### config.mk
export PLATFORM = asap7
export DESIGN_NAME = sc_serialtx
export DESIGN_NICKNAME = d
export VERILOG_FILES = /design/src/rtl/sc_serialtx_pkg.sv /design/src/rtl/sc_serialtx_baudgen.sv /design/src/rtl/sc_serialtx.sv
export SDC_FILE = /design/constraint.sdc
export NUM_CORES = 1
export LEC_CHECK = 0
export ABC_AREA = 1
export BUFFER_PORTS_ARGS = -buffer_cell BUFx2_ASAP7_75t_R
export CAP_MARGIN = 25
export CORE_ASPECT_RATIO = 1.75
export CORE_MARGIN = 1
export CORE_UTILIZATION = 60
export CORNER = TC
export CTS_CLUSTER_SIZE = 40
export DETAILED_ROUTE_END_ITERATION = 8
export GPL_ROUTABILITY_DRIVEN = 0
export PLACE_DENSITY = 0.81
export SYNTH_ARGS = -nofsm -noshare
export SYNTH_HDL_FRONTEND = slang
export SYNTH_HIERARCHICAL = 1
export SYNTH_MINIMUM_KEEP_SIZE = 0
export SYNTH_SLANG_ARGS = --single-unit
### constraint.sdc
# times in ps, capacitances in fF
create_clock -name SC_SERIALTX_CLOCK_50 -period 440 [get_ports SC_SERIALTX_CLOCK_50]
set_clock_uncertainty 15 [all_clocks]
set_input_delay 0 -clock SC_SERIALTX_CLOCK_50 [delete_from_list [all_inputs] [get_ports SC_SERIALTX_CLOCK_50]]
set_output_delay 0 -clock SC_SERIALTX_CLOCK_50 [all_outputs]
set_load 2 [all_outputs]
### src/rtl/sc_serialtx_pkg.sv
// sc_serialtx_pkg: shared state encoding and constants for the UART-format
// serializer (sc_serialtx) and its bit-period generator.
package sc_serialtx_pkg;

  // 50 MHz / 115200 baud
  localparam int CLKS_PER_BIT_DEF = 434;

  // Level of the serial line between frames and during the stop bit
  localparam logic LINE_IDLE = 1'b1;

  typedef enum logic [2:0] {
    ST_IDLE   = 3'd0,
    ST_START  = 3'd1,
    ST_DATA   = 3'd2,
    ST_PARITY = 3'd3,
    ST_STOP   = 3'd4
  } tx_state_e;

endpackage

### src/rtl/sc_serialtx_baudgen.sv
// sc_serialtx_baudgen: bit-period counter for the serializer. Counts
// 0..CLKS_PER_BIT-1 while enabled and ticks bit_end_o on the last count.
module sc_serialtx_baudgen #(
  parameter int CLKS_PER_BIT = 434,
  parameter int CNT_W        = $clog2(CLKS_PER_BIT)
) (
  input  logic clk_i,
  input  logic rst_i,
  input  logic clr_i,
  input  logic en_i,
  output logic bit_end_o
);

  localparam logic [CNT_W-1:0] CNT_LAST = CNT_W'(CLKS_PER_BIT - 1);

  logic [CNT_W-1:0] cnt_q;
  logic [CNT_W-1:0] cnt_d;

  assign bit_end_o = en_i && !clr_i && (cnt_q == CNT_LAST);

  // Next count: clear wins, otherwise advance and wrap at the period end
  always_comb begin
    cnt_d = cnt_q;
    if (clr_i) begin
      cnt_d = '0;
    end else if (en_i) begin
      cnt_d = (cnt_q == CNT_LAST) ? '0 : cnt_q + CNT_W'(1);
    end
  end

  // Period counter register
  always_ff @(posedge clk_i or posedge rst_i) begin
    if (rst_i) cnt_q <= '0;
    else       cnt_q <= cnt_d;
  end

endmodule

### src/rtl/sc_serialtx.sv
// sc_serialtx: serializes the parallel data bus onto one UART-format line
// (start bit, DATAWIDTH data bits LSB first, optional even parity, stop bit).
// A frame is requested by a falling edge on the active-low start strobe.
// Build option: define SC_SERIALTX_PARITY_EN to insert the even-parity bit.
//
//   state     | meaning
//   ST_IDLE   | line high, waiting for a falling edge on start
//   ST_START  | driving the start bit (0)
//   ST_DATA   | driving shift_q[0], one bit per period, LSB first
//   ST_PARITY | driving the stored even-parity bit (parity builds only)
//   ST_STOP   | driving the stop bit (1); done pulses on exit
module sc_serialtx
  import sc_serialtx_pkg::*;
#(
  parameter int DATAWIDTH    = 8,
  parameter int CLKS_PER_BIT = CLKS_PER_BIT_DEF
) (
  input  logic                 SC_SERIALTX_CLOCK_50,
  input  logic                 SC_SERIALTX_RESET_InHigh,
  input  logic                 SC_SERIALTX_start_InLow,
  input  logic [DATAWIDTH-1:0] SC_SERIALTX_data_InBUS,
  output logic                 SC_SERIALTX_tx_Out,
  output logic                 SC_SERIALTX_busy_Out,
  output logic                 SC_SERIALTX_done_Out
);

  localparam int CNT_W = $clog2(CLKS_PER_BIT);
  localparam int IDX_W = (DATAWIDTH > 1) ? $clog2(DATAWIDTH) : 1;
  localparam logic [IDX_W-1:0] IDX_LAST = IDX_W'(DATAWIDTH - 1);

  tx_state_e            state_q;
  logic [DATAWIDTH-1:0] shift_q;
  logic [DATAWIDTH-1:0] shift_d;
  logic [IDX_W-1:0]     idx_q;
  logic                 start_prev_q;
  logic                 tx_q;
  logic                 busy_q;
  logic                 done_q;
  logic                 accept;
  logic                 bit_end;
`ifdef SC_SERIALTX_PARITY_EN
  logic                 par_q;
`endif

  // Only a fresh falling edge seen in IDLE starts a frame
  assign accept  = (state_q == ST_IDLE) && !SC_SERIALTX_start_InLow && start_prev_q;
  assign shift_d = shift_q >> 1;

  sc_serialtx_baudgen #(
    .CLKS_PER_BIT (CLKS_PER_BIT),
    .CNT_W        (CNT_W)
  ) u_baudgen (
    .clk_i     (SC_SERIALTX_CLOCK_50),
    .rst_i     (SC_SERIALTX_RESET_InHigh),
    .clr_i     (accept),
    .en_i      (state_q != ST_IDLE),
    .bit_end_o (bit_end)
  );

  // Frame sequencer with registered line, busy and done outputs
  always_ff @(posedge SC_SERIALTX_CLOCK_50 or posedge SC_SERIALTX_RESET_InHigh) begin
    if (SC_SERIALTX_RESET_InHigh) begin
      state_q      <= ST_IDLE;
      shift_q      <= '0;
      idx_q        <= '0;
      start_prev_q <= 1'b1;
      tx_q         <= LINE_IDLE;
      busy_q       <= 1'b0;
      done_q       <= 1'b0;
`ifdef SC_SERIALTX_PARITY_EN
      par_q        <= 1'b0;
`endif
    end else begin
      start_prev_q <= SC_SERIALTX_start_InLow;
      done_q       <= 1'b0;
      case (state_q)
        ST_IDLE: begin
          if (accept) begin
            shift_q <= SC_SERIALTX_data_InBUS;
            idx_q   <= '0;
`ifdef SC_SERIALTX_PARITY_EN
            par_q   <= ^SC_SERIALTX_data_InBUS;
`endif
            state_q <= ST_START;
            tx_q    <= 1'b0;
            busy_q  <= 1'b1;
          end
        end
        ST_START: begin
          if (bit_end) begin
            state_q <= ST_DATA;
            tx_q    <= shift_q[0];
          end
        end
        ST_DATA: begin
          if (bit_end) begin
            shift_q <= shift_d;
            idx_q   <= idx_q + IDX_W'(1);
            if (idx_q == IDX_LAST) begin
`ifdef SC_SERIALTX_PARITY_EN
              state_q <= ST_PARITY;
              tx_q    <= par_q;
`else
              state_q <= ST_STOP;
              tx_q    <= LINE_IDLE;
`endif
            end else begin
              tx_q <= shift_d[0];
            end
          end
        end
`ifdef SC_SERIALTX_PARITY_EN
        ST_PARITY: begin
          if (bit_end) begin
            state_q <= ST_STOP;
            tx_q    <= LINE_IDLE;
          end
        end
`endif
        ST_STOP: begin
          if (bit_end) begin
            state_q <= ST_IDLE;
            busy_q  <= 1'b0;
            done_q  <= 1'b1;
          end
        end
        default: begin
          state_q <= ST_IDLE;
          tx_q    <= LINE_IDLE;
          busy_q  <= 1'b0;
        end
      endcase
    end
  end

  assign SC_SERIALTX_tx_Out   = tx_q;
  assign SC_SERIALTX_busy_Out = busy_q;
  assign SC_SERIALTX_done_Out = done_q;

endmodule

=== Word level (Yosys, flattened, before mapping) ===
Index checks and enable logic that the tools add are counted.

* Input port bits: 11
* Bits in registers: 27

* Equality and inequality tests: 10
* $add $sub $neg: 2
* Reductions and logical operators: 15
* Bitwise operators: 2
* Mux-type cells: 25

{| class="wikitable"
|+ Operator list
! cell !! number
|-
| 9-bit two-way mux || 3
|-
| 3-bit two-way mux || 7
|-
| 8-bit two-way mux || 2
|-
| 8-bit case mux with 2 select lines || 1
|-
| 3-bit case mux with 4 select lines || 1
|-
| 9-bit by 1-bit adder with 9-bit output (second input constant) || 1
|-
| 9-bit == test (second input constant) || 1
|-
| 1-bit two-way mux || 8
|-
| 2-bit != test (second input constant) || 4
|-
| 3-bit == test (second input constant) || 2
|-
| 3-bit case mux with 2 select lines || 1
|-
| 3-bit AND reduction || 2
|-
| 5-bit AND reduction || 1
|-
| 1-bit logical AND || 4
|-
| 1-bit case mux with 4 select lines || 1
|-
| 4-bit AND reduction || 1
|-
| 2-bit nonzero test || 2
|-
| 3-bit by 1-bit adder with 3-bit output (second input constant) || 1
|-
| 3-bit by 1-bit == test with 1-bit output (second input constant) || 1
|-
| 3-bit by 2-bit == test with 1-bit output (second input constant) || 1
|-
| 3-bit zero test || 1
|-
| 1-bit case mux with 3 select lines || 1
|-
| 3-bit nonzero test || 1
|-
| 1-bit zero test || 2
|-
| 3 further kinds || 4
|}

=== Depth between registers and ports, before layout ===
Gate-level depths: netlist of run 1.

* Word-level depth: 8
* Gate-level depth with buffers: 12
* Gate-level depth less buffers: 11

=== Modules after synthesis ===
Netlist of run 1, hierarchy kept.

{| class="wikitable"
|+ Modules (own cells, without submodules)
! module !! cells an instance !! instances !! seq. area each (um^2) !! area an instance (um^2)
|-
| sc_serialtx || 129 || 1 || 6.823 || 17.088
|-
| sc_serialtx_baudgen || 66 || 1 || 3.412 || 9.623
|}

=== Least setup slack after synthesis of run 1 ===
OpenSTA, ideal clock, no wires.

* Path type: flip-flop to flip-flop
* From: register state_q[1]
* To: register state_q[1]
* Path buffers: 1
* Library setup time: 20.9 ps
* Path slack: 72.7 ps
* Stages on the path, launching flop included: 13
* Required time: 404.1 ps
* Arrival: 331.5 ps
* Cell sequence: DFFASRHQNx1 BUFx6f NAND2x2 NOR2x2 INVx1 NAND3x1 NOR3x1 INVx1 AND4x1 INVx1 NAND2x1 OAI21x1 NAND2x2

* Cells in the longest elaborated chain, start to end: 8
* Elaborated cells on any way between the ends: 17
* Classes of those cells: 8 x eq/ne; 1 x mux; 8 x reduce/logical

{| class="wikitable"
|+ RTL lines
! what !! line !! text
|-
| start, declared || sc_serialtx.sv:31 || <nowiki>tx_state_e state_q;</nowiki>
|-
| start signal, assigned || sc_serialtx.sv:63 || <nowiki>state_q <= ST_IDLE;</nowiki>
|-
| start signal, assigned || sc_serialtx.sv:84 || <nowiki>state_q <= ST_START;</nowiki>
|-
| start signal, assigned || sc_serialtx.sv:91 || <nowiki>state_q <= ST_DATA;</nowiki>
|-
| 3-bit zero test || sc_serialtx.sv:46 || <nowiki>assign accept = (state_q == ST_IDLE) && !SC_SERIALTX_start_InLow && start_prev_q;</nowiki>
|-
| 1-bit logical AND (2 in series) || sc_serialtx.sv:46 ||
|-
| 1-bit zero test || sc_serialtx_baudgen.sv:19 || <nowiki>assign bit_end_o = en_i && !clr_i && (cnt_q == CNT_LAST);</nowiki>
|-
| 1-bit logical AND (*) (2 in series) || sc_serialtx_baudgen.sv:19 ||
|-
| via bit_end || sc_serialtx.sv:40 || <nowiki>logic bit_end;</nowiki>
|-
| 2-bit != test (no line) || - ||
|-
| 5-bit AND reduction (no line) (*) || - ||
|}

The timed path passes the listed nets; every way through them passes the cells marked *.
A chain may end at the register's enable or synchronous reset.

=== Final worst setup path of run 1 ===
* From: register state_q[1]
* To: register idx_q[0]

* Cells in the longest elaborated chain, start to end: 8
* Elaborated cells on any way between the ends: 13
* Classes of those cells: 3 x eq/ne; 1 x mux; 9 x reduce/logical

{| class="wikitable"
|+ RTL lines
! what !! line !! text
|-
| 3-bit zero test || sc_serialtx.sv:46 ||
|-
| 1-bit logical AND (2 in series) || sc_serialtx.sv:46 ||
|-
| 1-bit zero test || sc_serialtx_baudgen.sv:19 ||
|-
| 1-bit logical AND (*) (2 in series) || sc_serialtx_baudgen.sv:19 ||
|-
| via bit_end || sc_serialtx.sv:40 ||
|-
| 2-bit != test (no line) (*) || - ||
|-
| 3-bit AND reduction (no line) (*) || - ||
|-
| end signal, assigned || sc_serialtx.sv:98 || <nowiki>idx_q <= idx_q + IDX_W'(1);</nowiki>
|-
| end, declared || sc_serialtx.sv:34 || <nowiki>logic [IDX_W-1:0] idx_q;</nowiki>
|}

Marks and branches as above.

==> results.ini, run 1 <==
[timing]
period_share_pct=93.7
fmax_ghz=2.42
fin_crit_ps=412
setup_viol=0
fin_setup_tns_ps=0
rsz0062_at_grt=false
relSlewSlack_pct=48.7
finalHoldViolations=0
maxSlewViolCount=0
max_slew.worst_pin.slew_ps=164
fin_ws_ps=27.5

[routing]
drtIter0Drc=52
drt_pre_antenna_iters=4
drc=0
wl_per_cell_microns=1.36
ant_nets=0
vias=1773
wl_microns=450
avgViaCountPerCell=5.36

[setup_path]
reg2reg_setup_slack_ps=28
r2r_cells=9
path_cells=NAND2x2, NOR2x2, INVx1, NAND3x1, NOR3x1, INVx1, AO21x1, AO21x2, OA21x2
critPathLaunchType=flop
worstSetupPathType=reg -> reg
critPathBufInv=2
critPathCaptureType=flop
critPathMaxFanout=20
arrival_ps=434
slowest_delay_ps=77
timing.rr.start=state_q[1]$_DFFE_PP0P_
crit_required_ps=461
r2r_end=idx_q[0]$_DFFE_PP0P_
crit_family=compound AO/OA/AOI/OAI gates
path_common_cell=INVx1
crit_path_top_delay_cell=DFFASRHQNx1

[clocking]
post-cts-setup-buffers=0
hold_buffers=34
cts_buffers=3
insertion_delay_ps=51
post_cts_resized=0
clk_pin_slew_ps=45
cts_root_buf=BUFx2
clk_path_buf_depth=2
cts_tree=done
cts_max_level=1
clock_sinks=27

[logic_synthesis]
async_flop_share_pct=100
synth-adder-area-share_pct=0
synth_most_common_cell=INVx1
synth_compound_area_share_pct=16.4
seq_area_frac_synth_pct=38.3
yosys_warnings=33
synth.area.top_cells=DFFASRHQNx1 (38%), OAI21x1 (8.3%), NOR2x1 (5.6%), INVx1 (4.9%), NAND2x1 (4.9%)
syn_area_per_cell_sq_um=0.137
synth_top_area_share_pct=38.3
synth-simple-area-share_pct=33.4
synth-main-ff-cell=DFFASRHQNx1
syn-cell-area_sq_um=26.7
synth_comb_area_leader=simple AND/OR/NAND/NOR gates
syn_inst=195
synth_area_leader_cell=DFFASRHQNx1
ys_top_cells_by_count=INVx1 (30), DFFASRHQNx1 (27), OAI21x1 (19)
synth-xor-area-share_pct=1.26
yosys.cell_types.count=27
ys_ff_latch=27

[layout]
layout.cells.non_filler=331
multi_input_area_sq_um=13.6
syn2layout_area_growth_pct=22.7
drive_gt1_share_pct=34.5
fill_cells=213
seqCellArea_sq_um=10.2
diodes=0
final_net_count=279

[floorplan]
rows=32
start_util_pct=62.2
io_pins=14
die_w_microns=7.04
die_height_microns=10.8
core_sq_um=42.9
die_area_sq_um=76.2

[power]
power_leakage_nw=26.1
power_density_nw_per_um2=3210
finalPower_mw=0.105
vdd_drop_max_mv=1.57

[placement]
dp_cells=293
io_buffers=13
dp_hpwl_microns=331
pre_cts_slack_ps=41.6

[global_routing]
track_usage_pct=7.76
grt_pass1_vias=1764
grt_pass1_wl_microns=755
grt_overflow=0
grt_max_degree=21

[run]
max_cap_violations=0

[worst_hold_path]
worstHoldPathType=in -> reg
worstHoldEndpoint=shift_q[2]$_DFFE_PP0P_
hp-start=SC_SERIALTX_data_InBUS[2]
hold_depth=7

[outcome]
status=finished clean

-- flip-flops by register name (all words and copies together) (netlist names) --
signal,count
SC_SERIALTX_done_Out,1
shift_q,8
SC_SERIALTX_tx_Out,1
u_baudgen/cnt_q,9
start_prev_q,1
idx_q,3
SC_SERIALTX_busy_Out,1
state_q,3
-- worst min-delay path, stage by stage --
cell     delay [ps]
BUFx2            15
BUFx2            17
BUFx2            18
NOR2x1            9
BUFx2            16
AO21x1           15
OAI21x1           9
-- power by group --
| part | internal, mW | total, mW | switching (mW) |
|---|---|---|---|
| Combinational | 0.00707 | 0.0145 | 0.00745 |
| Clock | 0.0166 | 0.0382 | 0.0216 |
| Sequential | 0.0519 | 0.0525 | 0.000612 |
| Total | 0.0756 | 0.105 | 0.0297 |
-- routing by layer --
layer,up-vias,global-route usage [%],wire (microns)
M1,716,-,-
M2,973,12.6,132
M3,70,20.8,283
M4,14,0.978,18
M5,0,2.21,16
M6,0,0,0
M7,-,0,0
-- cell families after synthesis --
family / Yosys count
flops: 27
simple gates: 79
buf+inv: 44
other cells: 2
xor+xnor: 2
compound gates: 41
-- through the flow --
| stage | hold WS, ps | utilization (%) | cell area (sq um) |
|---|---|---|---|
| detailed placement | -7.18 | 69.6 | 29.9 |
| global placement | -7.24 | 69.6 | 29.9 |
| CTS | 8.66 | 76.3 | 32.8 |
| finish | 9.86 | 76.3 | 32.8 |
| floorplan | -25.4 | - | 27.8 |
| global route | 9.64 | 76.3 | 32.8 |
-- final cells by class --
class,instances,area share (%)
sequential,27,31.2
tap,64,5.70
tie,27,3.60
multi-input combinational,122,41.6
clock buffer,4,1.29
timing repair buffer,50,11.3
inverter,37,5.30
-- cell usage in the layout (no fill, tap or decap), types with 2 or more instances in the layout --
master / count
INVx2: 6
AND2x2: 8
DFFASRHQNx1: 27
NAND2x2: 8
NAND2x1: 15
NOR2x1: 17
TIEHIx1: 27
INVx1: 30
NAND3x1: 5
OAI21x1: 19
BUFx3: 3
AOI21x1: 7
NOR2x2: 8
AND2x4: 2
AO21x1: 13
NOR3x1: 5
BUFx2: 50
AND3x1: 6
-- worst max path at each step --
stage                                 from                     end  depth (start not counted)
finish              state_q[1]$_DFFE_PP0P_    idx_q[0]$_DFFE_PP0P_                          9
global route        state_q[2]$_DFFE_PP0P_    idx_q[0]$_DFFE_PP0P_                          9
CTS                 state_q[2]$_DFFE_PP0P_    idx_q[0]$_DFFE_PP0P_                          9
detailed placement  state_q[2]$_DFFE_PP0P_    idx_q[0]$_DFFE_PP0P_                          9
global placement    state_q[2]$_DFFE_PP0P_    idx_q[0]$_DFFE_PP0P_                          9
floorplan           state_q[1]$_DFFE_PP0P_  state_q[1]$_DFFE_PP0P_                         12
Power figures use the tool's default switching activity.
==> inputs of run 2 (changes only) <==
--- a/config.mk
+++ b/config.mk
@@ -8,10 +8,10 @@
 export ABC_AREA = 1
 export BUFFER_PORTS_ARGS = -buffer_cell BUFx2_ASAP7_75t_R
 export CAP_MARGIN = 25
-export CORE_ASPECT_RATIO = 1.75
 export CORE_MARGIN = 1
 export CORE_UTILIZATION = 60
 export CORNER = TC
+export CTS_BUF_LIST = BUFx16f_ASAP7_75t_R
 export CTS_CLUSTER_SIZE = 40
 export DETAILED_ROUTE_END_ITERATION = 8
 export GPL_ROUTABILITY_DRIVEN = 0
==> results.ini, run 2 (synthesis results as in run 1) <==
[outcome]
status=finished clean  ; unchanged

[layout]
largest_reg_flops=9  ; unchanged
syn2layout_area_growth_pct=17.8  ; was 22.7%
post-route-util_pct=73.1  ; was 76.3%
fill_cells=223  ; was 213
drive_gt1_share_pct=29.1  ; was 34.5%
layout.cells.non_filler=295  ; was 331
design_area_sq_um=31.5  ; was 32.8 sq um
final_net_count=259  ; was 279
most-common-layout-cells=INVx1 (30), DFFASRHQNx1 (27), TIEHIx1 (27), BUFx2 (27), OAI21x1 (19)  ; was BUFx2 (50), INVx1 (30), DFFASRHQNx1 (27), TIEHIx1 (27), OAI21x1 (19)
diodes=0  ; unchanged
layout_commonest_cell=INVx1  ; was BUFx2
reg_top3=u_baudgen/cnt_q (9), shift_q (8)  ; unchanged
largest_register=u_baudgen/cnt_q  ; unchanged

[setup_path]
crit_required_ps=440  ; was 461 ps
path_common_cell=INVx1  ; unchanged
critPathLaunchType=flop  ; unchanged
arrival_ps=404  ; was 434 ps
crit_path_top_delay_cell=DFFASRHQNx1  ; unchanged
reg2reg_setup_slack_ps=36  ; was 28 ps
critPathCapture=shift_q[1]$_DFFE_PP0P_  ; was idx_q[0]$_DFFE_PP0P_
slowest_delay_ps=67  ; was 77 ps
worstSetupPathType=reg -> reg  ; unchanged
path_cells=NAND2x2, NOR2x2, INVx1, NAND3x1, NOR3x1, INVx1, AO21x1, AO21x2, NAND2x1, OAI21x1  ; was NAND2x2, NOR2x2, INVx1, NAND3x1, NOR3x1, INVx1, AO21x1, AO21x2, OA21x2
critPathMaxFanout=20  ; unchanged
r2r_cells=10  ; was 9
timing.rr.start=state_q[1]$_DFFE_PP0P_  ; unchanged
crit_start=state_q[1]$_DFFE_PP0P_  ; unchanged
critPathCaptureType=flop  ; unchanged
r2r_end=shift_q[1]$_DFFE_PP0P_  ; was idx_q[0]$_DFFE_PP0P_

[power]
power_frac_comb_pct=8.3  ; was 13.8%
power_leakage_nw=25.8  ; was 26.1 nW
p_switching_mw=0.0340  ; was 0.0297 mW
power_switching_share_pct=24.2  ; was 28.2%
p_seq_share_pct=38.1  ; was 49.9%
power_density_nw_per_um2=4460  ; was 3210 nW/um^2
vdd_drop_max_mv=3.05  ; was 1.57 mV
finalPower_mw=0.140  ; was 0.105 mW
p_int_mw=0.106  ; was 0.0756 mW
clock_power_share_pct=53.6  ; was 36.3%

[clocking]
clk_pin_slew_ps=12  ; was 45 ps
insertion_delay_ps=37  ; was 51 ps
hold_buffers=14  ; was 34
post-cts-setup-buffers=0  ; unchanged
cts_buffers=3  ; unchanged
post_cts_resized=0  ; unchanged
clock_sinks=27  ; unchanged
cts_max_level=1  ; unchanged
cts_tree=done  ; unchanged
clk_path_buf_depth=2  ; unchanged
cts_root_buf=BUFx16f  ; was BUFx2

[worst_hold_path]
worstHoldPathType=in -> reg  ; unchanged

[routing]
dr_wl_m3_microns=222  ; was 283 microns
wl_microns=388  ; was 450 microns
drc=0  ; unchanged
wl_m2_microns=138  ; was 132 microns
ant_nets=0  ; unchanged
wl_per_cell_microns=1.32  ; was 1.36 microns
drt_pre_antenna_iters=3  ; was 4
vias=1648  ; was 1773
wl_m4_microns=14  ; was 18 microns
avgViaCountPerCell=5.59  ; was 5.36
drtIter0Drc=29  ; was 52

[placement]
io_buffers=13  ; unchanged
pre_cts_slack_ps=41.3  ; was 41.6 ps
placed_area_sq_um=29.4  ; was 29.9 sq um
dp_hpwl_microns=302  ; was 331 microns
dp_cells=277  ; was 293

[timing]
max_slew.worst_pin.slew_ps=163  ; was 164 ps
period_share_pct=91.9  ; was 93.7%
fin_crit_ps=404  ; was 412 ps
relSlewSlack_pct=49.0  ; was 48.7%
finalHoldViolations=0  ; unchanged
fin_ws_ps=35.6  ; was 27.5 ps
setup_viol=0  ; unchanged
rsz0062_at_grt=false  ; unchanged
maxSlewViolCount=0  ; unchanged
hold_slack_ps=0.864  ; was 9.86 ps
fmax_ghz=2.47  ; was 2.42 GHz
fin_setup_tns_ps=0  ; unchanged

[global_routing]
gr-usage-m2_pct=14.4  ; was 12.6%
grt_pass1_wl_microns=698  ; was 755 microns
grt_overflow=0  ; unchanged
grt_max_degree=21  ; unchanged
gr-usage-m3_pct=15.8  ; was 20.8%
grt.m4_usage_pct=1.46  ; was 0.978%
grt_pass1_vias=1651  ; was 1764
track_usage_pct=7.03  ; was 7.76%
busiest_layer=M3  ; unchanged

[floorplan]
die_area_sq_um=75.2  ; was 76.2 sq um
die_height_microns=8.67  ; was 10.8 microns
rows=24  ; was 32
io_pins=14  ; unchanged
start_util_pct=62.1  ; was 62.2%
die_w_microns=8.67  ; was 7.04 microns
core_sq_um=43.0  ; was 42.9 sq um

[run]
max_cap_violations=0  ; unchanged

run 2: changes by cell type in the layout (fill, tap and decap cells not counted), sizes merged:
| cell | change |
|---|---|
| BUF | -21 |
| INV | +1 |
run 2: worst min path at each step:
stage,startpoint,endpoint,slack (ps),cells after the start
6_report,SC_SERIALTX_data_InBUS[7],shift_q[7]$_DFFE_PP0P_,0.9,4
5_1_grt,SC_SERIALTX_data_InBUS[2],shift_q[2]$_DFFE_PP0P_,2,5
4_1_cts,SC_SERIALTX_data_InBUS[3],shift_q[3]$_DFFE_PP0P_,0.5,5
3_5_place_dp,SC_SERIALTX_start_InLow,start_prev_q$_DFF_PP1_,-7,1
3_3_place_gp,SC_SERIALTX_start_InLow,start_prev_q$_DFF_PP1_,-7,1
2_1_floorplan,SC_SERIALTX_start_InLow,start_prev_q$_DFF_PP1_,-25,0
run 2: power groups by stage:
stage                     Sequential (mW)  Combinational [mW]  Clock (mW)
after detailed placement           0.0545             0.00941           0
after global routing               0.0534              0.0123      0.0784
after floorplan                    0.0544             0.00707           0
final                              0.0535              0.0116      0.0752
after global placement             0.0544             0.00932           0
after CTS                          0.0535              0.0115      0.0760
run 2: layout make-up:
class,count,area (sq um),area share (%)
clock inverter,1,0.0875,0.278
sequential,27,10.2,32.5
timing repair buffer,30,2.23,7.09
clock buffer,3,0.962,3.06
tie,27,1.18,3.75
inverter,37,1.74,5.51
tap,48,1.40,4.45
multi-input combinational,122,13.6,43.3
run 2: worst max-delay path, delay by kind of cell (launching register included):
kind,cells,cell delay (ps)
AND/OR/NAND/NOR,5,135
AO/OA/AOI/OAI,3,93
flip-flops,1,67
buffers and inverters,2,64
run 2: layer usage:
layer / vias up / share of wire [%]
M1: 675 / -
M2: 913 / 36
M3: 44 / 57
M4: 16 / 3.6
M5: 0 / 3.1
M6: 0 / 0
M7: - / 0
==> inputs of run 3 (changes only) <==
--- a/config.mk
+++ b/config.mk
@@ -6,7 +6,7 @@
 export NUM_CORES = 1
 export LEC_CHECK = 0
 export ABC_AREA = 1
-export BUFFER_PORTS_ARGS = -buffer_cell BUFx2_ASAP7_75t_R
+export BUFFER_PORTS_ARGS = -buffer_cell BUFx3_ASAP7_75t_R
 export CAP_MARGIN = 25
 export CORE_MARGIN = 1
 export CORE_UTILIZATION = 60
@@ -16,6 +16,7 @@
 export DETAILED_ROUTE_END_ITERATION = 8
 export GPL_ROUTABILITY_DRIVEN = 0
 export PLACE_DENSITY = 0.81
+export REMOVE_ABC_BUFFERS = 1
 export SYNTH_ARGS = -nofsm -noshare
 export SYNTH_HDL_FRONTEND = slang
 export SYNTH_HIERARCHICAL = 1
==> results.ini, run 3 (synthesis results as in run 1) <==
[outcome]
status=finished clean  ; unchanged

[timing]
relSlewSlack_pct=47.9  ; was 49.0%
fin_setup_tns_ps=0  ; unchanged
period_share_pct=90.9  ; was 91.9%
setup_viol=0  ; unchanged
max_slew.worst_pin.slew_ps=167  ; was 163 ps
fin_crit_ps=400  ; was 404 ps
maxSlewViolCount=0  ; unchanged
fmax_ghz=2.50  ; was 2.47 GHz
fin_ws_ps=40.0  ; was 35.6 ps
finalHoldViolations=0  ; unchanged
rsz0062_at_grt=false  ; unchanged

[layout]
final_net_count=262  ; was 259
syn2layout_area_growth_pct=19.3  ; was 17.8%
most-common-layout-cells=INVx1 (30), DFFASRHQNx1 (27), TIEHIx1 (27)  ; was INVx1 (30), DFFASRHQNx1 (27), TIEHIx1 (27), BUFx2 (27), OAI21x1 (19)
drive_gt1_share_pct=30.0  ; was 29.1%
layout_commonest_cell=INVx1  ; unchanged
diodes=0  ; unchanged
largest_reg_flops=9  ; unchanged
reg_top3=u_baudgen/cnt_q (9), shift_q (8)  ; unchanged
design_area_sq_um=31.9  ; was 31.5 sq um
largest_register=u_baudgen/cnt_q  ; unchanged
fill_cells=226  ; was 223

[setup_path]
r2r_end=idx_q[1]$_DFFE_PP0P_  ; was shift_q[1]$_DFFE_PP0P_
arrival_ps=400  ; was 404 ps
critPathCaptureType=flop  ; unchanged
critPathCapture=idx_q[1]$_DFFE_PP0P_  ; was shift_q[1]$_DFFE_PP0P_
crit_required_ps=440  ; about the same
r2r_cells=10  ; unchanged
crit_start=state_q[1]$_DFFE_PP0P_  ; unchanged
critPathMaxFanout=20  ; unchanged
reg2reg_setup_slack_ps=40  ; was 36 ps
timing.rr.start=state_q[1]$_DFFE_PP0P_  ; unchanged
critPathLaunchType=flop  ; unchanged
worstSetupPathType=reg -> reg  ; unchanged

[clocking]
hold_buffers=17  ; was 14
clk_pin_slew_ps=13  ; was 12 ps
clk_path_buf_depth=2  ; unchanged
cts_max_level=1  ; unchanged
insertion_delay_ps=37  ; about the same
post_cts_resized=0  ; unchanged
cts_buffers=3  ; unchanged
post-cts-setup-buffers=0  ; unchanged
clock_sinks=27  ; unchanged
cts_tree=done  ; unchanged
cts_root_buf=BUFx16f  ; unchanged

[worst_hold_path]
worstHoldPathType=in -> reg  ; unchanged
hold_depth=5  ; was 4
hp-start=SC_SERIALTX_data_InBUS[0]  ; was SC_SERIALTX_data_InBUS[7]

[routing]
vias=1654  ; was 1648
dr_wl_m3_microns=229  ; was 222 microns
drt_pre_antenna_iters=2  ; was 3
avgViaCountPerCell=5.55  ; was 5.59
wl_per_cell_microns=1.38  ; was 1.32 microns
drtIter0Drc=19  ; was 29
ant_nets=0  ; unchanged
wl_microns=410  ; was 388 microns
drc=0  ; unchanged
wl_m4_microns=20  ; was 14 microns
wl_m2_microns=144  ; was 138 microns

[global_routing]
grt_overflow=0  ; unchanged
grt_pass1_vias=1581  ; was 1651
grt_max_degree=21  ; unchanged
track_usage_pct=6.95  ; was 7.03%
grt_pass1_wl_microns=686  ; was 698 microns

[floorplan]
rows=24  ; unchanged
core_sq_um=43.0  ; unchanged
start_util_pct=62.1  ; unchanged
die_height_microns=8.67  ; unchanged
die_w_microns=8.67  ; unchanged
io_pins=14  ; unchanged
die_area_sq_um=75.2  ; unchanged

[placement]
placed_area_sq_um=29.6  ; was 29.4 sq um
dp_hpwl_microns=297  ; was 302 microns
io_buffers=13  ; unchanged
pre_cts_slack_ps=44.3  ; was 41.3 ps

[run]
max_cap_violations=0  ; unchanged

[power]
power_leakage_nw=26.6  ; was 25.8 nW
clock_power_share_pct=53.3  ; was 53.6%
p_int_mw=0.107  ; was 0.106 mW
p_switching_mw=0.0345  ; was 0.0340 mW
power_density_nw_per_um2=4450  ; was 4460 nW/um^2
power_switching_share_pct=24.4  ; was 24.2%
vdd_drop_max_mv=2.04  ; was 3.05 mV
power_frac_comb_pct=9.0  ; was 8.3%
p_seq_share_pct=37.7  ; was 38.1%

==> run 3: layout make-up <==
class / count / area, sq um / area share (%)
multi-input combinational: 122 / 13.6 / 42.8
tap: 48 / 1.40 / 4.39
tie: 27 / 1.18 / 3.71
inverter: 37 / 1.74 / 5.44
clock buffer: 3 / 0.962 / 3.02
sequential: 27 / 10.2 / 32.1
timing repair buffer: 33 / 2.64 / 8.28
clock inverter: 1 / 0.0875 / 0.274
==> run 3: worst min-delay path by stage <==
stage	slack, ps	to
2_1_floorplan	-25	start_prev_q$_DFF_PP1_
3_3_place_gp	-9	start_prev_q$_DFF_PP1_
3_5_place_dp	-9	start_prev_q$_DFF_PP1_
4_1_cts	0.3	shift_q[3]$_DFFE_PP0P_
5_1_grt	1	start_prev_q$_DFF_PP1_
6_report	0.02	shift_q[0]$_DFFE_PP0P_
==> run 3: power by group through the flow <==
stage / sequential (mW) / clock, mW / combinational [mW]
after floorplan: 0.0544 / 0 / 0.00705
after global placement: 0.0544 / 0 / 0.00987
after detailed placement: 0.0544 / 0 / 0.00994
after CTS: 0.0534 / 0.0763 / 0.0125
after global routing: 0.0534 / 0.0781 / 0.0134
final: 0.0534 / 0.0756 / 0.0127
==> run 3: stage by stage <==
step | cells | power [mW] | utilization, % | hold slack (ps)
after detailed placement | 277 | 0.0644 | 68.7 | -9.46
final | 298 | 0.142 | 74.1 | 0.0178
after global placement | 277 | 0.0643 | 68.7 | -9.39
after CTS | 298 | 0.142 | 74.1 | 0.331
after floorplan | 213 | 0.0614 | - | -25.4
after global routing | 298 | 0.145 | 74.1 | 1.20
==> run 3: routing by layer <==
metal | GRT usage [%] | share of wire (%) | vias up
M4 | 1.35 | 4.9 | 18
M6 | 0 | 0 | 0
M7 | 0 | 0 | -
M1 | - | - | 682
M5 | 2.04 | 3.9 | 0
M2 | 14.2 | 35 | 896
M3 | 15.8 | 56 | 58
==> run 3: critical path: stages, from the launching register on <==
cell,delay [ps]
DFFASRHQNx1,67
NAND2x2,19
NOR2x2,21
INVx1,33
NAND3x1,35
NOR3x1,35
INVx1,29
AO21x1,24
AO21x2,55
NAND2x1,22
OAI21x1,12
